<file path="src/rtl/alu_pkg.sv">
// Shared ALU definitions.
//   - mult_state_t : sequencer state of the shift-add multiplier
//   - ALU_WIDTH    : default operand width of the ALU datapath
package alu_pkg;

  localparam int ALU_WIDTH = 16;

  typedef enum logic [1:0] {
    IDLE = 2'b00,
    RUN  = 2'b01,
    DONE = 2'b10
  } mult_state_t;

endpackage

</file>
<file path="src/rtl/seq_mult_ctrl_adder.sv">
// Ripple full-adder chain: sum = a + b + cin.
// Ports:
//   a, b   in  WIDTH  addends
//   cin    in  1      carry into bit 0
//   carry  out WIDTH  carry out of every bit position; carry[WIDTH-1] is the adder carry-out
//   sum    out WIDTH  sum bits
module seq_mult_ctrl_adder #(
  parameter int WIDTH = 16
) (
  input  logic [WIDTH-1:0] a,
  input  logic [WIDTH-1:0] b,
  input  logic             cin,
  output logic [WIDTH-1:0] carry,
  output logic [WIDTH-1:0] sum
);

  for (genvar i = 0; i < WIDTH; i++) begin : g_fa
    logic c_in;
    if (i == 0) begin : g_lsb
      assign c_in = cin;
    end else begin : g_rest
      assign c_in = carry[i-1];
    end
    assign sum[i]   = a[i] ^ b[i] ^ c_in;
    assign carry[i] = (a[i] & b[i]) | (c_in & (a[i] ^ b[i]));
  end

endmodule

</file>
<file path="src/rtl/seq_mult_ctrl.sv">
// Sequential shift-add multiplier. One WIDTH-bit ripple adder is reused over
// WIDTH cycles to build an unsigned 2*WIDTH-bit product.
// Ports:
//   clk      in   1        rising-edge clock
//   rst      in   1        asynchronous active-high reset
//   start    in   1        request, accepted only while ready=1
//   abort    in   1        cancels an operation in RUN
//   a        in   WIDTH    multiplicand, sampled on accepted start
//   b        in   WIDTH    multiplier, sampled on accepted start
//   ready    out  1        IDLE or DONE
//   busy     out  1        RUN
//   done     out  1        one-cycle pulse when product has just been updated
//   product  out  2*WIDTH  last completed result
module seq_mult_ctrl
  import alu_pkg::*;
#(
  parameter  int WIDTH = ALU_WIDTH,
  localparam int CNT_W = $clog2(WIDTH)
) (
  input  logic               clk,
  input  logic               rst,
  input  logic               start,
  input  logic               abort,
  input  logic [WIDTH-1:0]   a,
  input  logic [WIDTH-1:0]   b,
  output logic               ready,
  output logic               busy,
  output logic               done,
  output logic [2*WIDTH-1:0] product
);

  localparam logic [CNT_W-1:0] CNT_LAST = CNT_W'(WIDTH - 1);

  mult_state_t        state;
  logic [WIDTH-1:0]   mcand;
  logic [2*WIDTH-1:0] acc;
  logic [CNT_W-1:0]   cnt;

  logic [WIDTH-1:0]   add_b;
  logic [WIDTH-1:0]   add_carry;
  logic [WIDTH-1:0]   add_sum;
  logic [2*WIDTH-1:0] acc_next;

  // Partial sum lives in the upper half; the LSB of acc is the multiplier
  // bit being consumed this cycle.
  assign add_b = acc[0] ? mcand : '0;

  seq_mult_ctrl_adder #(.WIDTH(WIDTH)) u_adder (
    .a     (acc[2*WIDTH-1:WIDTH]),
    .b     (add_b),
    .cin   (1'b0),
    .carry (add_carry),
    .sum   (add_sum)
  );

  // Keeping the carry-out as the new MSB is what makes the product exact.
  assign acc_next = {add_carry[WIDTH-1], add_sum, acc[WIDTH-1:1]};

  always_ff @(posedge clk or posedge rst) begin
    if (rst) begin
      state   <= IDLE;
      cnt     <= '0;
      acc     <= '0;
      mcand   <= '0;
      product <= '0;
    end else begin
      case (state)
        IDLE: begin
          if (start) begin
            mcand <= a;
            acc   <= {{WIDTH{1'b0}}, b};
            cnt   <= '0;
            state <= RUN;
          end
        end
        RUN: begin
          // abort takes priority over the final iteration
          if (abort) begin
            state <= IDLE;
          end else begin
            acc <= acc_next;
            cnt <= cnt + 1'b1;
            if (cnt == CNT_LAST) begin
              product <= acc_next;
              state   <= DONE;
            end
          end
        end
        DONE: begin
          // start in DONE chains straight into the next operation
          if (start) begin
            mcand <= a;
            acc   <= {{WIDTH{1'b0}}, b};
            cnt   <= '0;
            state <= RUN;
          end else begin
            state <= IDLE;
          end
        end
        default: state <= IDLE;
      endcase
    end
  end

  // Status is decoded from the state register only.
  assign ready = (state == IDLE) || (state == DONE);
  assign busy  = (state == RUN);
  assign done  = (state == DONE);

endmodule

</file>
<file path="config.mk">
export PLATFORM = ihp-sg13g2
export DESIGN_NAME = seq_mult_ctrl
export DESIGN_NICKNAME = d
export VERILOG_FILES = /design/src/rtl/alu_pkg.sv /design/src/rtl/seq_mult_ctrl_adder.sv /design/src/rtl/seq_mult_ctrl.sv
export SDC_FILE = /design/constraint.sdc
export NUM_CORES = 1
export LEC_CHECK = 0
export BUFFER_PORTS_ARGS = -buffer_cell sg13g2_buf_2
export CAP_MARGIN = 25
export CORE_UTILIZATION = 40
export DETAILED_ROUTE_END_ITERATION = 8
export GPL_ROUTABILITY_DRIVEN = 0
export GPL_TIMING_DRIVEN = 0
export SLEW_MARGIN = 10
export SYNTH_ARGS = -nofsm -noshare
export SYNTH_HDL_FRONTEND = slang
export SYNTH_SLANG_ARGS = --single-unit
</file>
<file path="constraint.sdc">
create_clock -name clk -period 1.74 [get_ports clk]
set_input_delay 0.087 -clock clk [delete_from_list [all_inputs] [get_ports clk]]
set_output_delay 0.087 -clock clk [all_outputs]
set_load 0.1 [all_outputs]
</file>
# ---- Yosys cells after proc, flatten, opt, wreduce, memory -nomap -nowiden
# Index checks and enable logic that the tools add are counted.
dict set report word_totals {
  reg_bits 86
  input_bits 36
  output_inout_bits 35
  elab_cells 111
}
dict set report classes {
  addsub 1
  eq_ne 7
  muxes 12
  n_bitwise 78
  reduce_logical 8
}
# operator count
set op_table {}
lappend op_table {{two-way mux 32 bit} 2}
lappend op_table {{case mux 32 bit (2 select lines)} 1}
lappend op_table {{bitwise AND 1 bit} 31}
lappend op_table {{bitwise XOR 1 bit} 31}
lappend op_table {{two-way mux 16 bit} 1}
lappend op_table {{bitwise OR 1 bit} 15}
lappend op_table {{two-way mux 4 bit} 2}
lappend op_table {{case mux 4 bit (2 select lines)} 1}
lappend op_table {{two-way mux 2 bit} 3}
lappend op_table {{case mux 2 bit (3 select lines)} 1}
lappend op_table {{AND reduction 3 bit} 2}
lappend op_table {{adder 4 x 1 -> 4 bit, second input constant} 1}
lappend op_table {{== test 4 bit, second input constant} 1}
lappend op_table {{inequality test 2 bit, second input constant} 2}
lappend op_table {{AND reduction 2 bit} 2}
lappend op_table {{inequality test 3 x 2 -> 1 bit, second input constant} 1}
lappend op_table {{== test 2 x 1 -> 1 bit, second input constant} 1}
lappend op_table {{== test 2 bit, second input constant} 1}
lappend op_table {{zero test 2 bit} 1}
lappend op_table {{inequality test 2 x 1 -> 1 bit, second input constant} 1}
lappend op_table {{nonzero test 2 bit} 1}
lappend op_table {{OR reduction 2 bit} 1}
lappend op_table {{logical OR 1 bit} 1}
lappend op_table {{two-way mux 1 bit} 1}
lappend op_table {{NOT 1 bit} 1}

# ---- Logic depth before layout (Yosys ltp)
# Gate-level depths: netlist of run 1.
dict set report depth {
  depth_word 34
  depth_mapped 13
  ltp_nobuf 10
}

# ---- By module
# From an unflattened synthesis of run 1, not the netlist that was laid out.
dict set report hier_totals {
  hier_cells 432
  hier_area_um2 8284.4
}
# module instances cells_each area_per_inst_um2 seq_area_each_um2
set by_module_without_submodules {}
lappend by_module_without_submodules {seq_mult_ctrl 1 282 6749.6 4213.0}
lappend by_module_without_submodules {seq_mult_ctrl_adder 1 150 1534.9 0.0}

# ---- Worst setup path after synthesis of run 1
# OpenSTA, ideal clock, no wires.
dict set report synth_timing {
  kind {reg-to-reg}
  from {reg mcand[1]}
  to {reg product[25]}
  setup_ns 0.130
  arrival_time_ns 1.557
  t_required_ns 1.610
  slack_ns 0.053
  path_stages_with_launch 13
  n_path_buf 2
  period_less_slack_ns 1.687
  path_cell_list {dfrbpq_1 -> a22oi_1 -> or2_1 -> buf_4 -> a221oi_1 -> buf_4 -> o21ai_1 -> a21oi_2 -> or4_1 -> a221oi_1 -> a22oi_1 -> xor2_1 -> o21ai_1}
}
dict set report synth_between {
  elab_chain_len 21
  elab_cells_between_ends 22
  cone_classes {mux: 1; bitwise: 21}
}
# element line_no
set synth_lines {}
lappend synth_lines {{start: declaration} seq_mult_ctrl.sv:35} ;# logic [WIDTH-1:0] mcand;
lappend synth_lines {{start signal: assignment} seq_mult_ctrl.sv:64} ;# mcand <= '0;
lappend synth_lines {{start signal: assignment} seq_mult_ctrl.sv:70} ;# mcand <= a;
lappend synth_lines {{start signal: assignment} seq_mult_ctrl.sv:92} ;# mcand <= a;
lappend synth_lines {{two-way mux 16 bit (*)} seq_mult_ctrl.sv:46} ;# assign add_b = acc[0] ? mcand : '0;
lappend synth_lines {{bitwise XOR 1 bit} seq_mult_ctrl_adder.sv:25} ;# assign carry[i] = (a[i] & b[i]) | (c_in & (a[i] ^ b[i]));
lappend synth_lines {{bitwise AND 1 bit} seq_mult_ctrl_adder.sv:25}
lappend synth_lines {{bitwise OR 1 bit (*)} seq_mult_ctrl_adder.sv:25}
lappend synth_lines {{bitwise AND 1 bit (*)} seq_mult_ctrl_adder.sv:25}
lappend synth_lines {{bitwise OR 1 bit (*)} seq_mult_ctrl_adder.sv:25}
lappend synth_lines {{bitwise AND 1 bit (*)} seq_mult_ctrl_adder.sv:25}
lappend synth_lines {{bitwise OR 1 bit (*)} seq_mult_ctrl_adder.sv:25}
lappend synth_lines {{[... 5 more ...]} --}
lappend synth_lines {{bitwise OR 1 bit (*)} seq_mult_ctrl_adder.sv:25}
lappend synth_lines {{bitwise AND 1 bit (*)} seq_mult_ctrl_adder.sv:25}
lappend synth_lines {{bitwise OR 1 bit (*)} seq_mult_ctrl_adder.sv:25}
lappend synth_lines {{bitwise AND 1 bit (*)} seq_mult_ctrl_adder.sv:25}
lappend synth_lines {{bitwise OR 1 bit (*)} seq_mult_ctrl_adder.sv:25}
lappend synth_lines {{bitwise AND 1 bit (*)} seq_mult_ctrl_adder.sv:25}
lappend synth_lines {{bitwise OR 1 bit (*)} seq_mult_ctrl_adder.sv:25}
lappend synth_lines {{bitwise XOR 1 bit (*)} seq_mult_ctrl_adder.sv:24} ;# assign sum[i] = a[i] ^ b[i] ^ c_in;
lappend synth_lines {{end signal: assignment} seq_mult_ctrl.sv:84} ;# product <= acc_next;
lappend synth_lines {{end: declaration} seq_mult_ctrl.sv:29} ;# output logic [2*WIDTH-1:0] product
# Every way passes the cells marked *; elsewhere a longest branch is shown, timed or not.
# A chain may end at the register's enable or synchronous reset.

# ---- Final worst setup path of run 1
dict set report layout_timing {
  from {reg mcand[3]}
  to {reg product[25]}
}
dict set report layout_between {
  elab_chain_len 17
  elab_cells_between_ends 18
  cone_classes {mux: 1; bitwise: 17}
}
# element line_no
set layout_lines {}
lappend layout_lines {{two-way mux 16 bit (*)} seq_mult_ctrl.sv:46}
lappend layout_lines {{bitwise XOR 1 bit} seq_mult_ctrl_adder.sv:25}
lappend layout_lines {{bitwise AND 1 bit} seq_mult_ctrl_adder.sv:25}
lappend layout_lines {{bitwise OR 1 bit (*)} seq_mult_ctrl_adder.sv:25}
lappend layout_lines {{bitwise AND 1 bit (*)} seq_mult_ctrl_adder.sv:25}
lappend layout_lines {{bitwise OR 1 bit (*)} seq_mult_ctrl_adder.sv:25}
lappend layout_lines {{bitwise AND 1 bit (*)} seq_mult_ctrl_adder.sv:25}
lappend layout_lines {{bitwise OR 1 bit (*)} seq_mult_ctrl_adder.sv:25}
lappend layout_lines {{bitwise AND 1 bit (*)} seq_mult_ctrl_adder.sv:25}
lappend layout_lines {{bitwise OR 1 bit (*)} seq_mult_ctrl_adder.sv:25}
lappend layout_lines {{bitwise AND 1 bit (*)} seq_mult_ctrl_adder.sv:25}
lappend layout_lines {{bitwise OR 1 bit (*)} seq_mult_ctrl_adder.sv:25}
lappend layout_lines {{bitwise AND 1 bit (*)} seq_mult_ctrl_adder.sv:25}
lappend layout_lines {{bitwise OR 1 bit (*)} seq_mult_ctrl_adder.sv:25}
lappend layout_lines {{bitwise AND 1 bit (*)} seq_mult_ctrl_adder.sv:25}
lappend layout_lines {{bitwise OR 1 bit (*)} seq_mult_ctrl_adder.sv:25}
lappend layout_lines {{bitwise XOR 1 bit (*)} seq_mult_ctrl_adder.sv:24}
# Marked as above.

==> summary.md, run 1 <==
| Metric | Value |
|---|---|
| Status | `finished, violations left` |
| Failing checks | `fanout limit, setup timing` |
| Die H | `181 um` |
| Psw | `1.96 mW` |
| Clk_skew | `0.00827 ns` |
| Fmax | `562 MHz` |
| Power density cells | `675 mW/mm^2` |
| Max-slew violation count | `0` |
| Crit-path max FO | `6` |
| Synthesized Nets | `555` |
| Seq pwr share | `46.1%` |
| CTS H-tree lvls | `4` |
| Worst path cell trace | `a22oi_1 -> and2_1 -> a221oi_1 -> buf_4 -> buf_1 -> a21oi_2 -> a21oi_2 -> or4_1 -> a221oi_1 -> a22oi_1 -> xor2_1 -> o21ai_1` |
| Avg Vias per Cell | `6.09` |
| Deepest clock path buffer count | `2` |
| DRT Pass-1 Iters | `5` |
| Port Buffer Count | `70` |
| GRT overflow | `0` |
| Final setup violation count | `5` |
| Combined area of the multi-input logic cells | `0.00387 mm^2` |
| Routed wire length on Metal3 | `7.97 mm` |
| Metal4 wire len | `712 um` |
| Actual slew at the worst max-slew pin | `0.280 ns` |
| Final wirelength | `18.4 mm` |
| Clock Sinks | `86` |
| Reg clk slew, reported paths | `0.03 ns` |
| Vias in the first global route | `4304` |
| Synth Flop Type | `dfrbpq_1` |
| Initial DRC Count | `290` |
| Routed Antenna Nets | `0` |
| Placed Instance Area | `0.00948 mm^2` |
| Yosys cell types | `31` |
| I/O pin count | `71` |
| Top-area cell type share of the netlist area | `49.2%` |
| WL/cell | `25.7 um` |
| Slew margin rel. | `88.8%` |
| MaxCap Viol Count | `0` |
| Synth Register Bits | `86` |
| CP max stage delay | `0.22 ns` |
| Residual DRC | `0` |
| Critical path arrival | `1.94 ns` |
| Fin crit share | `102%` |
| Via count | `4350` |
| First-pass GRT wire length | `28.2 mm` |
| Max-fanout violation count | `1` |
| Worst hold start | `b[11]` |
| Die area | `0.0329 mm^2` |
| Leak pwr | `698 nW` |
| Ant diodes | `0` |
| Initial antenna violation count | `0` |
| Num rows | `38` |
| Final Cell Area | `0.0109 mm^2` |
| Post-synth top cells | `86 x dfrbpq_1, 67 x o21ai_1, 64 x nand2_1, 38 x a21oi_1, 33 x mux2_1` |
| Internal Pwr Total | `5.43 mW` |
| PnR Total Power | `7.39 mW` |
| Root Driver | `buf_8` |
| Gr usage total | `7.41%` |
| Slowest CP cell | `dfrbpq_2` |
| Fin util | `52.2%` |
| Final-stage net count | `742` |
| Combinational power share | `26.3%` |
| Worst setup SP type | `register` |
| Metal3 Use GR | `11.5%` |
| Setup ws final | `-0.0404 ns` |
| Req. time, crit path | `1.90 ns` |
| CTS tree | `built` |
| Final Critical Period | `1.78 ns` |
| FF+latch area | `0.00424 mm^2` |
| Sequential element share of the synthesized area | `49.2%` |
| Avg Cell Area, Syn | `16.5 um^2` |
| Crit end category | `register` |
| Grt peak-use layer | `Metal2` |
| Reg2reg start | `mcand[3]$_DFFE_PP0P_` |
| Area Growth Syn to Fin | `27.8%` |
| Die W | `181 um` |
| Unrepaired setup endpoints after global routing | `yes` |
| Largest net degree at the start of global routing | `17` |
| Hpwl dp | `13.5 mm` |
| Clk pwr share | `27.5%` |
| Metal4 Track Usage GR | `0%` |
| Initial Utilization | `40.9%` |
| CP startpoint | `mcand[3]$_DFFE_PP0P_` |
| Yosys warns | `1` |
| Fillers | `1197` |
| Critical path type | `reg2reg` |
| Hold_ws | `0.0417 ns` |
| Worst Hold Class | `in2reg` |
| CTS Buf Count | `17` |
| Sw Share | `26.5%` |
| Grt Metal2 use | `19.0%` |
| Dominant cell type by area after synthesis | `dfrbpq_1` |
| Peak VDD IR | `9.73 mV` |
| Most instantiated library cell after synthesis | `dfrbpq_1` |
| Core outline area | `0.0210 mm^2` |
| Worst skew pair latency | `0.30 ns` |
| Hold Fails Final Rpt | `0` |
| Routed length on Metal2 | `9.63 mm` |
| Share of layout cells above drive strength 1 | `19.6%` |
| Synth top area cells | `dfrbpq_1 49%, o21ai_1 7.1%, mux2_1 7.0%` |
| Mapped Cells | `519` |
| Well Taps | `0` |
| Mapped cell area | `0.00856 mm^2` |
## layout make-up
type	instances	share of cell area [%]
flip-flops and latches	86	38.7
inverters	18	0.912
clock buffers	17	6.85
repair buffers	172	14.3
multi-input cells	369	35.4
plain buffers	42	3.37
clock inverters	10	0.497
## what timing repair did
item                                   4_1_cts  5_1_grt
setup endpoints to repair                   11       21
setup buffers                               21       26
hold buffers                                17        0
endpoints found under the hold margin       17        0
gates resized for setup                     16       14
cloned                                       0        0
pin swaps                                   20       32
## kinds of logic (layout without fill, tap and decap cells)
group,Yosys count,count (layout),share of synthesized area [%]
compound gates,134,134,15.4
xor+xnor,29,29,4.92
buf+inv,64,259,6.17
flops,86,86,49.2
mux,33,33,6.99
simple gates,173,173,17.4
## power by group through the flow
stage	registers [mW]	logic (mW)	clock network (mW)
final	3.41	1.95	2.03
after global routing	3.44	2.15	2.15
after CTS	3.38	1.85	2.06
after detailed placement	3.39	1.72	0
after global placement	3.38	1.63	0
after floorplan	3.34	1.34	0
## final timing paths
check / slack (ns) / to / depth (start not counted)
min: 0.04 / acc[11]$_DFFE_PP0P_ / 4
max in group asynchronous: 0.78 / product[13]$_DFFE_PP0P_ / 6
max: -0.04 / product[25]$_DFFE_PP0P_ / 12
min in group asynchronous: 0.38 / product[5]$_DFFE_PP0P_ / 4
min reg2reg: 0.28 / product[19]$_DFFE_PP0P_ / 2
max reg2reg: -0.04 / product[25]$_DFFE_PP0P_ / 12
## critical path: cells and delay by family (launching register included)
family          cells  cell delay [ns]
compound gates      7             0.76
simple gates        2             0.32
flops               1             0.22
buf+inv             2             0.22
xor+xnor            1             0.14
## through the flow
stage	TNS, ns	instances	setup slack, ns
after floorplan	0	519	0.0530
after global placement	-0.430	589	-0.151
after detailed placement	-0.712	628	-0.210
after CTS	-0.116	692	-0.0447
after global routing	-1.18	714	-0.155
final	-0.104	714	-0.0404
## routing by layer
metal / up-vias / share of wire (%)
Metal1: 2230 / -
Metal2: 1975 / 52
Metal3: 134 / 43
Metal4: 11 / 3.9
Metal5: - / 0.36
## placed cells by master, fill, tap and decap left out, drive strengths merged
cell type    synthesis  layout
buf                 46     214
dfrbpq              86      86
o21ai               67      67
nand2               65      65
a21oi               43      43
mux2                33      33
inv                 18      28
nor2                25      25
nand3               21      21
and2                21      21
xnor2               19      19
dlygate4sd3          0      17
a22oi               14      14
xor2                10      10
nand2b               6       6
or2                  6       6
and3                 6       6
a221oi               6       6
nor4                 5       5
a21o                 4       4
nor2b                4       4
nand3b               4       4
nand4                4       4
nor3                 3       3
or3                  2       2
or4                  1       1
## registers in the layout, summed over array words and instances (netlist names)
signal   count
acc         32
cnt          4
mcand       16
product     32
state        2
No activity file was read; power rests on OpenSTA's default activity.
==> run 2: changes to the inputs <==
CAP_MARGIN = 15   (was 25)
REMOVE_ABC_BUFFERS = 1   (was default)
==> run 2 against run 1 <==
  * The run still ends with fanout limit, setup timing unresolved
  * Die area is the same
  * Global-route usage is essentially flat
  * Total power is 1.3% lower
  * First-iteration DRC count shrank 3.1%
  * Largest power group unchanged
  * Flip-flop and latch count did not move
  * Clock power is essentially flat
  * Sequential power rose by 3%
  * Fmax down 1.3%
  * Critical endpoint is now product[30]$_DFFE_PP0P_
  * Largest cell class unchanged
  * Worst setup slack got worse by 0.024 ns
  * Core utilization shrank 0.69 points
  * Routed wire length down 1.6%
  * Sequential share of layout area rose by 0.57 points
==> summary.md, run 2 (synthesis results as in run 1) <==
| Metric | Value |
|---|---|
| Crit path buffers/inverters | `4 (was 2)` |
| Commonest non-fill, non-tap cells in the layout | `81 x buf_1, 80 x buf_2, 70 x dfrbpq_1 (was 105 x buf_1, 87 x buf_2, 73 x dfrbpq_1)` |
| Deepest clock path buffer count | `2 (unchanged)` |
| Root Driver | `buf_8 (unchanged)` |
| CP delay by family, top | `compound AO/OA/AOI/OAI gates (unchanged)` |
| Crit end category | `register (unchanged)` |
| Actual slew at the worst max-slew pin | `0.264 ns (was 0.280 ns)` |
| Peak VDD IR | `14.0 mV (was 9.73 mV)` |
| Residual DRC | `0 (unchanged)` |
| Clk pwr share | `27.9% (was 27.5%)` |
| Psw | `1.90 mW (was 1.96 mW)` |
| Combinational power share | `24.1% (was 26.3%)` |
| Reg clk slew, reported paths | `0.03 ns (about the same)` |
| FF+latch area | `0.00424 mm^2 (about the same)` |
| Power density cells | `676 mW/mm^2 (was 675 mW/mm^2)` |
| Routed Antenna Nets | `0 (unchanged)` |
| First-pass GRT wire length | `28.3 mm (was 28.2 mm)` |
| CTS tree | `built (unchanged)` |
| CTS H-tree lvls | `4 (unchanged)` |
| Fillers | `1168 (was 1197)` |
| Core outline area | `0.0210 mm^2 (unchanged)` |
| Initial DRC Count | `281 (was 290)` |
| Area Growth Syn to Fin | `26.1% (was 27.8%)` |
| Critical path arrival | `1.95 ns (was 1.94 ns)` |
| Avg Vias per Cell | `6.17 (was 6.09)` |
| Internal Pwr Total | `5.39 mW (was 5.43 mW)` |
| CTS Buf Count | `17 (unchanged)` |
| Sw Share | `26.1% (was 26.5%)` |
| Via count | `4229 (was 4350)` |
| Failing checks | `fanout limit, setup timing (unchanged)` |
| Routed wire length on Metal3 | `7.81 mm (was 7.97 mm)` |
| Max-slew violation count | `0 (unchanged)` |
| Setup ws final | `-0.0646 ns (was -0.0404 ns)` |
| Worst path cell trace | `buf_4 -> buf_4 -> and2_2 -> o21ai_1 -> nand3b_1 -> buf_4 -> buf_1 -> nand2_2 -> a221oi_1 -> a21oi_2 -> mux2_1 -> a21oi_2 -> nor4_2 (was a22oi_1 -> and2_1 -> a221oi_1 -> buf_4 -> buf_1 -> a21oi_2 -> a21oi_2 -> or4_1 -> a221oi_1 -> a22oi_1 -> xor2_1 -> o21ai_1)` |
| Share of layout cells above drive strength 1 | `20.6% (was 19.6%)` |
| Num rows | `38 (unchanged)` |
| Worst Hold Class | `in2reg (unchanged)` |
| CP max stage delay | `0.22 ns (about the same)` |
| Crit-path max FO | `8 (was 6)` |
| Final wirelength | `18.1 mm (was 18.4 mm)` |
| Hold_ws | `0.0361 ns (was 0.0417 ns)` |
| Worst skew pair latency | `0.30 ns (about the same)` |
| Seq pwr share | `47.9% (was 46.1%)` |
| Worst hold start | `b[6] (was b[11])` |
| Hold Fails Final Rpt | `0 (unchanged)` |
| Final-stage net count | `713 (was 742)` |
| Die area | `0.0329 mm^2 (unchanged)` |
| Metal4 wire len | `921 um (was 712 um)` |
| Gr usage total | `7.44% (was 7.41%)` |
| Clock Sinks | `86 (unchanged)` |
| Critical path type | `reg2reg (unchanged)` |
| Port Buffer Count | `70 (unchanged)` |
| Fmax | `554 MHz (was 562 MHz)` |
| Initial antenna violation count | `0 (unchanged)` |
| CP most frequent cell | `buf_4` |
| Final setup violation count | `5 (unchanged)` |
| Ant diodes | `0 (unchanged)` |
| Top Registers | `acc x32, product x32, mcand x16 (unchanged)` |
| WL/cell | `26.4 um (was 25.7 um)` |
| Fin crit share | `104% (was 102%)` |
| Die W | `181 um (unchanged)` |
| Leak pwr | `711 nW (was 698 nW)` |
| Well Taps | `0 (unchanged)` |
| GRT overflow | `0 (unchanged)` |
| Vias in the first global route | `4241 (was 4304)` |
| Status | `finished, violations left (unchanged)` |
| Max-fanout violation count | `1 (unchanged)` |
| Most common cell after layout, fill and taps aside | `buf_1 (unchanged)` |
| I/O pin count | `71 (unchanged)` |
| Largest net degree at the start of global routing | `17 (unchanged)` |
| Routed length on Metal2 | `9.33 mm (was 9.63 mm)` |
| Unrepaired setup endpoints after global routing | `yes (unchanged)` |
| Reg2reg start | `acc[0]$_DFFE_PP0P_ (was mcand[3]$_DFFE_PP0P_)` |
| Slew margin rel. | `89.5% (was 88.8%)` |
| Final Critical Period | `1.80 ns (was 1.78 ns)` |
| Worst setup SP type | `register (unchanged)` |
| Die H | `181 um (unchanged)` |
| Initial Utilization | `40.9% (unchanged)` |
| Combined area of the multi-input logic cells | `0.00389 mm^2 (was 0.00387 mm^2)` |
| Clk_skew | `0.0115 ns (was 0.00827 ns)` |
| Slowest CP cell | `a221oi_1 (was dfrbpq_2)` |
| CP startpoint | `acc[0]$_DFFE_PP0P_ (was mcand[3]$_DFFE_PP0P_)` |
| MaxCap Viol Count | `0 (unchanged)` |
| PnR Total Power | `7.30 mW (was 7.39 mW)` |
| Hpwl dp | `13.1 mm (was 13.5 mm)` |
| DRT Pass-1 Iters | `4 (was 5)` |
| Req. time, crit path | `1.89 ns (was 1.90 ns)` |
==> run 2: power by group through the flow <==
stage,Clock [mW],Sequential (mW),Combinational [mW]
floorplan,0,3.45,1.08
global placement,0,3.54,1.31
detailed placement,0,3.50,1.45
CTS,2.07,3.49,1.63
global route,2.15,3.54,1.95
finish,2.04,3.50,1.76
==> run 2: final timing paths <==
path,end,slack [ns],depth (start not counted)
max reg2reg,product[30]$_DFFE_PP0P_,-0.06,13
max,product[30]$_DFFE_PP0P_,-0.06,13
min,acc[6]$_DFFE_PP0P_,0.04,4
min reg2reg,product[20]$_DFFE_PP0P_,0.28,2
min in group asynchronous,product[11]$_DFFE_PP0P_,0.23,3
max in group asynchronous,acc[29]$_DFFE_PP0P_,0.86,5
==> run 2: timing repair <==
item,in CTS,in global routing
hold endpoints to repair,16,1
pin swaps,21,24
gates cloned,0,0
setup buffers,28,17
hold buffers,16,1
setup endpoints to repair,22,27
gates resized for setup,32,23
==> run 2: final cells by class <==
| class | count | area share [%] |
|---|---|---|
| Clock buffer | 17 | 6.94 |
| Sequential cell | 86 | 39.3 |
| Multi-Input combinational cell | 369 | 36.0 |
| Inverter | 18 | 1.03 |
| Clock inverter | 10 | 0.504 |
| Timing Repair Buffer | 185 | 16.2 |
==> run 2: worst register-to-register path, stage by stage, from the launching register on <==
cell and delay (ns):
dfrbpq_2 0.20, buf_4 0.11, buf_4 0.10, and2_2 0.12, o21ai_1 0.11, nand3b_1 0.10
buf_4 0.10, buf_1 0.08, nand2_2 0.06, a221oi_1 0.22, a21oi_2 0.13, mux2_1 0.17
a21oi_2 0.07, nor4_2 0.10
==> run 2: through the flow <==
step,setup WS (ns),std cells,utilization (%),TNS [ns],area (um^2)
final,-0.0646,685,51.5,-0.153,10800
after floorplan,-0.376,473,-,-13.11,8130
after global routing,-0.215,685,51.5,-1.48,10800
after global placement,-1.42,543,41.8,-119.79,8770
after detailed placement,-0.762,598,43.7,-8.33,9170
after CTS,-0.0243,667,50.3,-0.0692,10500
==> run 2: routing by layer <==
| layer | global-route usage, % | vias to the layer above | part of all wire [%] |
|---|---|---|---|
| Metal5 | 0 | - | 0.12 |
| Metal4 | 0.369 | 3 | 5.1 |
| Metal3 | 11.1 | 132 | 43 |
| Metal2 | 19.4 | 1917 | 52 |
| Metal1 | - | 2177 | - |
==> run 3: changes to the inputs <==
CELL_PAD_IN_SITES_DETAIL_PLACEMENT = 1   (was default)
CELL_PAD_IN_SITES_GLOBAL_PLACEMENT = 1   (was default)
PLACE_DENSITY_LB_ADDON = 0.1   (was default)
==> run 3 against run 2 <==
  * The flow still finishes with violations (fanout limit, setup timing)
  * Via count down 2.0%
  * Clock skew up 0.0026 ns
  * Cell count down 0.73%
  * Critical path depth down 2
  * Routed wire length up 5.7%
  * Fmax up 0.80%
  * Worst setup slack better by 0.014 ns
  * Largest cell class unchanged
==> summary.md, run 3 (synthesis results as in run 1) <==
| Metric | Value |
|---|---|
| Slew margin rel. | `90.0% (was 89.5%)` |
| Metal4 wire len | `305 um (was 921 um)` |
| Die area | `0.0329 mm^2 (unchanged)` |
| Num rows | `38 (unchanged)` |
| Via count | `4145 (was 4229)` |
| Core outline area | `0.0210 mm^2 (unchanged)` |
| Peak VDD IR | `8.39 mV (was 14.0 mV)` |
| Hpwl dp | `14.0 mm (was 13.1 mm)` |
| Port Buffer Count | `70 (unchanged)` |
| I/O pin count | `71 (unchanged)` |
| Failing checks | `fanout limit, setup timing (unchanged)` |
| Clk_skew | `0.0141 ns (was 0.0115 ns)` |
| Metal4 Track Usage GR | `0.0683% (was 0.369%)` |
| Crit-path max FO | `8 (unchanged)` |
| Gr usage total | `7.98% (was 7.44%)` |
| Actual slew at the worst max-slew pin | `0.251 ns (was 0.264 ns)` |
| Top Registers | `acc x32, product x32, mcand x16 (unchanged)` |
| CTS tree | `built (unchanged)` |
| Routed Antenna Nets | `0 (unchanged)` |
| MaxCap Viol Count | `0 (unchanged)` |
| Max-slew violation count | `0 (unchanged)` |
| Setup ws final | `-0.0502 ns (was -0.0646 ns)` |
| Well Taps | `0 (unchanged)` |
| Final Cell Area | `0.0107 mm^2 (was 0.0108 mm^2)` |
| Status | `finished, violations left (unchanged)` |
| CTS Buf Count | `17 (unchanged)` |
| Initial DRC Count | `168 (was 281)` |
| Crit end category | `register (unchanged)` |
| Final Critical Period | `1.79 ns (was 1.80 ns)` |
| Share of layout cells above drive strength 1 | `20.7% (was 20.6%)` |
| Final wirelength | `19.1 mm (was 18.1 mm)` |
| Grt Metal2 use | `20.6% (was 19.4%)` |
| Combined area of the multi-input logic cells | `0.00388 mm^2 (was 0.00389 mm^2)` |
| Final-stage net count | `708 (was 713)` |
| Die H | `181 um (unchanged)` |
| Setup WS pre-CTS | `-0.858 ns (was -0.762 ns)` |
| Largest net degree at the start of global routing | `17 (unchanged)` |
| Power density cells | `684 mW/mm^2 (was 676 mW/mm^2)` |
| Fin util | `51.3% (was 51.5%)` |
| FF+latch area | `0.00424 mm^2 (about the same)` |
| Fmax | `559 MHz (was 554 MHz)` |
| Area Growth Syn to Fin | `25.5% (was 26.1%)` |
| Final setup violation count | `6 (was 5)` |
| DRT Pass-1 Iters | `4 (unchanged)` |
| Placed Instance Area | `0.00916 mm^2 (was 0.00917 mm^2)` |
| Commonest non-fill, non-tap cells in the layout | `85 x buf_2, 74 x buf_1, 72 x dfrbpq_1 (was 81 x buf_1, 80 x buf_2, 70 x dfrbpq_1)` |
| Fillers | `1405 (was 1168)` |
| Vias in the first global route | `4505 (was 4241)` |
| Setup TNS | `-0.149 ns (was -0.153 ns)` |
| CTS H-tree lvls | `4 (unchanged)` |
| Req. time, crit path | `1.89 ns (about the same)` |
| Critical path type | `reg2reg (unchanged)` |
| Leak pwr | `653 nW (was 711 nW)` |
| Critical path arrival | `1.94 ns (was 1.95 ns)` |
| Worst setup SP type | `register (unchanged)` |
| Clock Sinks | `86 (unchanged)` |
| Initial antenna violation count | `0 (unchanged)` |
| Metal3 Use GR | `12.2% (was 11.1%)` |
| Hold Fails Final Rpt | `0 (unchanged)` |
| Ant diodes | `0 (unchanged)` |
| Root Driver | `buf_8 (unchanged)` |
| Unrepaired setup endpoints after global routing | `yes (unchanged)` |
| First-pass GRT wire length | `30.3 mm (was 28.3 mm)` |
| Residual DRC | `0 (unchanged)` |
| Avg Vias per Cell | `6.10 (was 6.17)` |
| Worst skew pair latency | `0.30 ns (about the same)` |
| WL/cell | `28.1 um (was 26.4 um)` |
| Routed wire length on Metal3 | `8.22 mm (was 7.81 mm)` |
| Deepest clock path buffer count | `2 (unchanged)` |
| Reg clk slew, reported paths | `0.03 ns (about the same)` |
| Max-fanout violation count | `1 (unchanged)` |
| Die W | `181 um (unchanged)` |
| GRT overflow | `0 (unchanged)` |
| Most common cell after layout, fill and taps aside | `buf_2 (was buf_1)` |
| Grt peak-use layer | `Metal2 (unchanged)` |
| Initial Utilization | `40.9% (unchanged)` |
| Routed length on Metal2 | `10.6 mm (was 9.33 mm)` |
| Fin crit share | `103% (was 104%)` |
| Worst Hold Class | `in2reg (unchanged)` |
-- run 3: cell count changes in the layout (fill, tap and decap cells not counted), sizes merged --
cell / previous run / this run
buf: 185 / 181
dlygate4sd3: 17 / 16
-- run 3: layout make-up --
class / count / area share [%]
Clock buffer: 17 / 6.98
Clock inverter: 10 / 0.507
Inverter: 18 / 1.18
Multi-Input combinational cell: 369 / 36.1
Sequential cell: 86 / 39.5
Timing Repair Buffer: 180 / 15.7
-- run 3: power breakdown --
part	switching [mW]	internal (mW)	total, mW
logic	0.979	0.809	1.79
clock network	0.656	1.39	2.05
registers	0.306	3.20	3.51
total	1.94	5.40	7.35
-- run 3: repair_timing --
action                     CTS  global route
hold buffers                16             0
hold endpoints to repair    16             0
setup buffers               34             8
pin swaps                   23            18
gates resized for setup     36            15
setup endpoints to repair   41            33
-- run 3: metal layers --
metal,vias to the layer above,share of wire [%]
Metal1,2169,-
Metal5,-,0
Metal2,1914,55
Metal4,0,1.6
Metal3,62,43
-- run 3: metrics by stage --
| stage | hold WS, ns | power (mW) | cells |
|---|---|---|---|
| floorplan | 0.218 | 4.53 | 473 |
| global placement | 0.272 | 4.90 | 543 |
| detailed placement | 0.276 | 4.99 | 597 |
| CTS | 0.00128 | 7.31 | 672 |
| global route | 0.00495 | 7.72 | 680 |
| finish | 0.00452 | 7.35 | 680 |
-- run 3: worst paths after layout --
check | from | end | slack (ns) | depth (start not counted)
setup / recovery | mcand[6]$_DFFE_PP0P_ | product[30]$_DFFE_PP0P_ | -0.05 | 11
hold reg to reg | product[27]$_DFFE_PP0P_ | product[27]$_DFFE_PP0P_ | 0.28 | 2
setup reg to reg | mcand[6]$_DFFE_PP0P_ | product[30]$_DFFE_PP0P_ | -0.05 | 11
hold / removal | a[1] | mcand[1]$_DFFE_PP0P_ | 0.005 | 2
min in group asynchronous | rst | product[25]$_DFFE_PP0P_ | 0.26 | 3
max in group asynchronous | rst | product[18]$_DFFE_PP0P_ | 0.88 | 5
-- run 3: critical path, cell delays in order (launching register included) --
cell and delay, ns:
dfrbpq_1 0.27, a22oi_1 0.13, or3_1 0.13, nand2_1 0.08, a22oi_1 0.19, a21oi_2 0.11
a221oi_1 0.21, buf_1 0.13, a21oi_2 0.07, mux2_1 0.15, a21oi_2 0.07, nor4_2 0.09
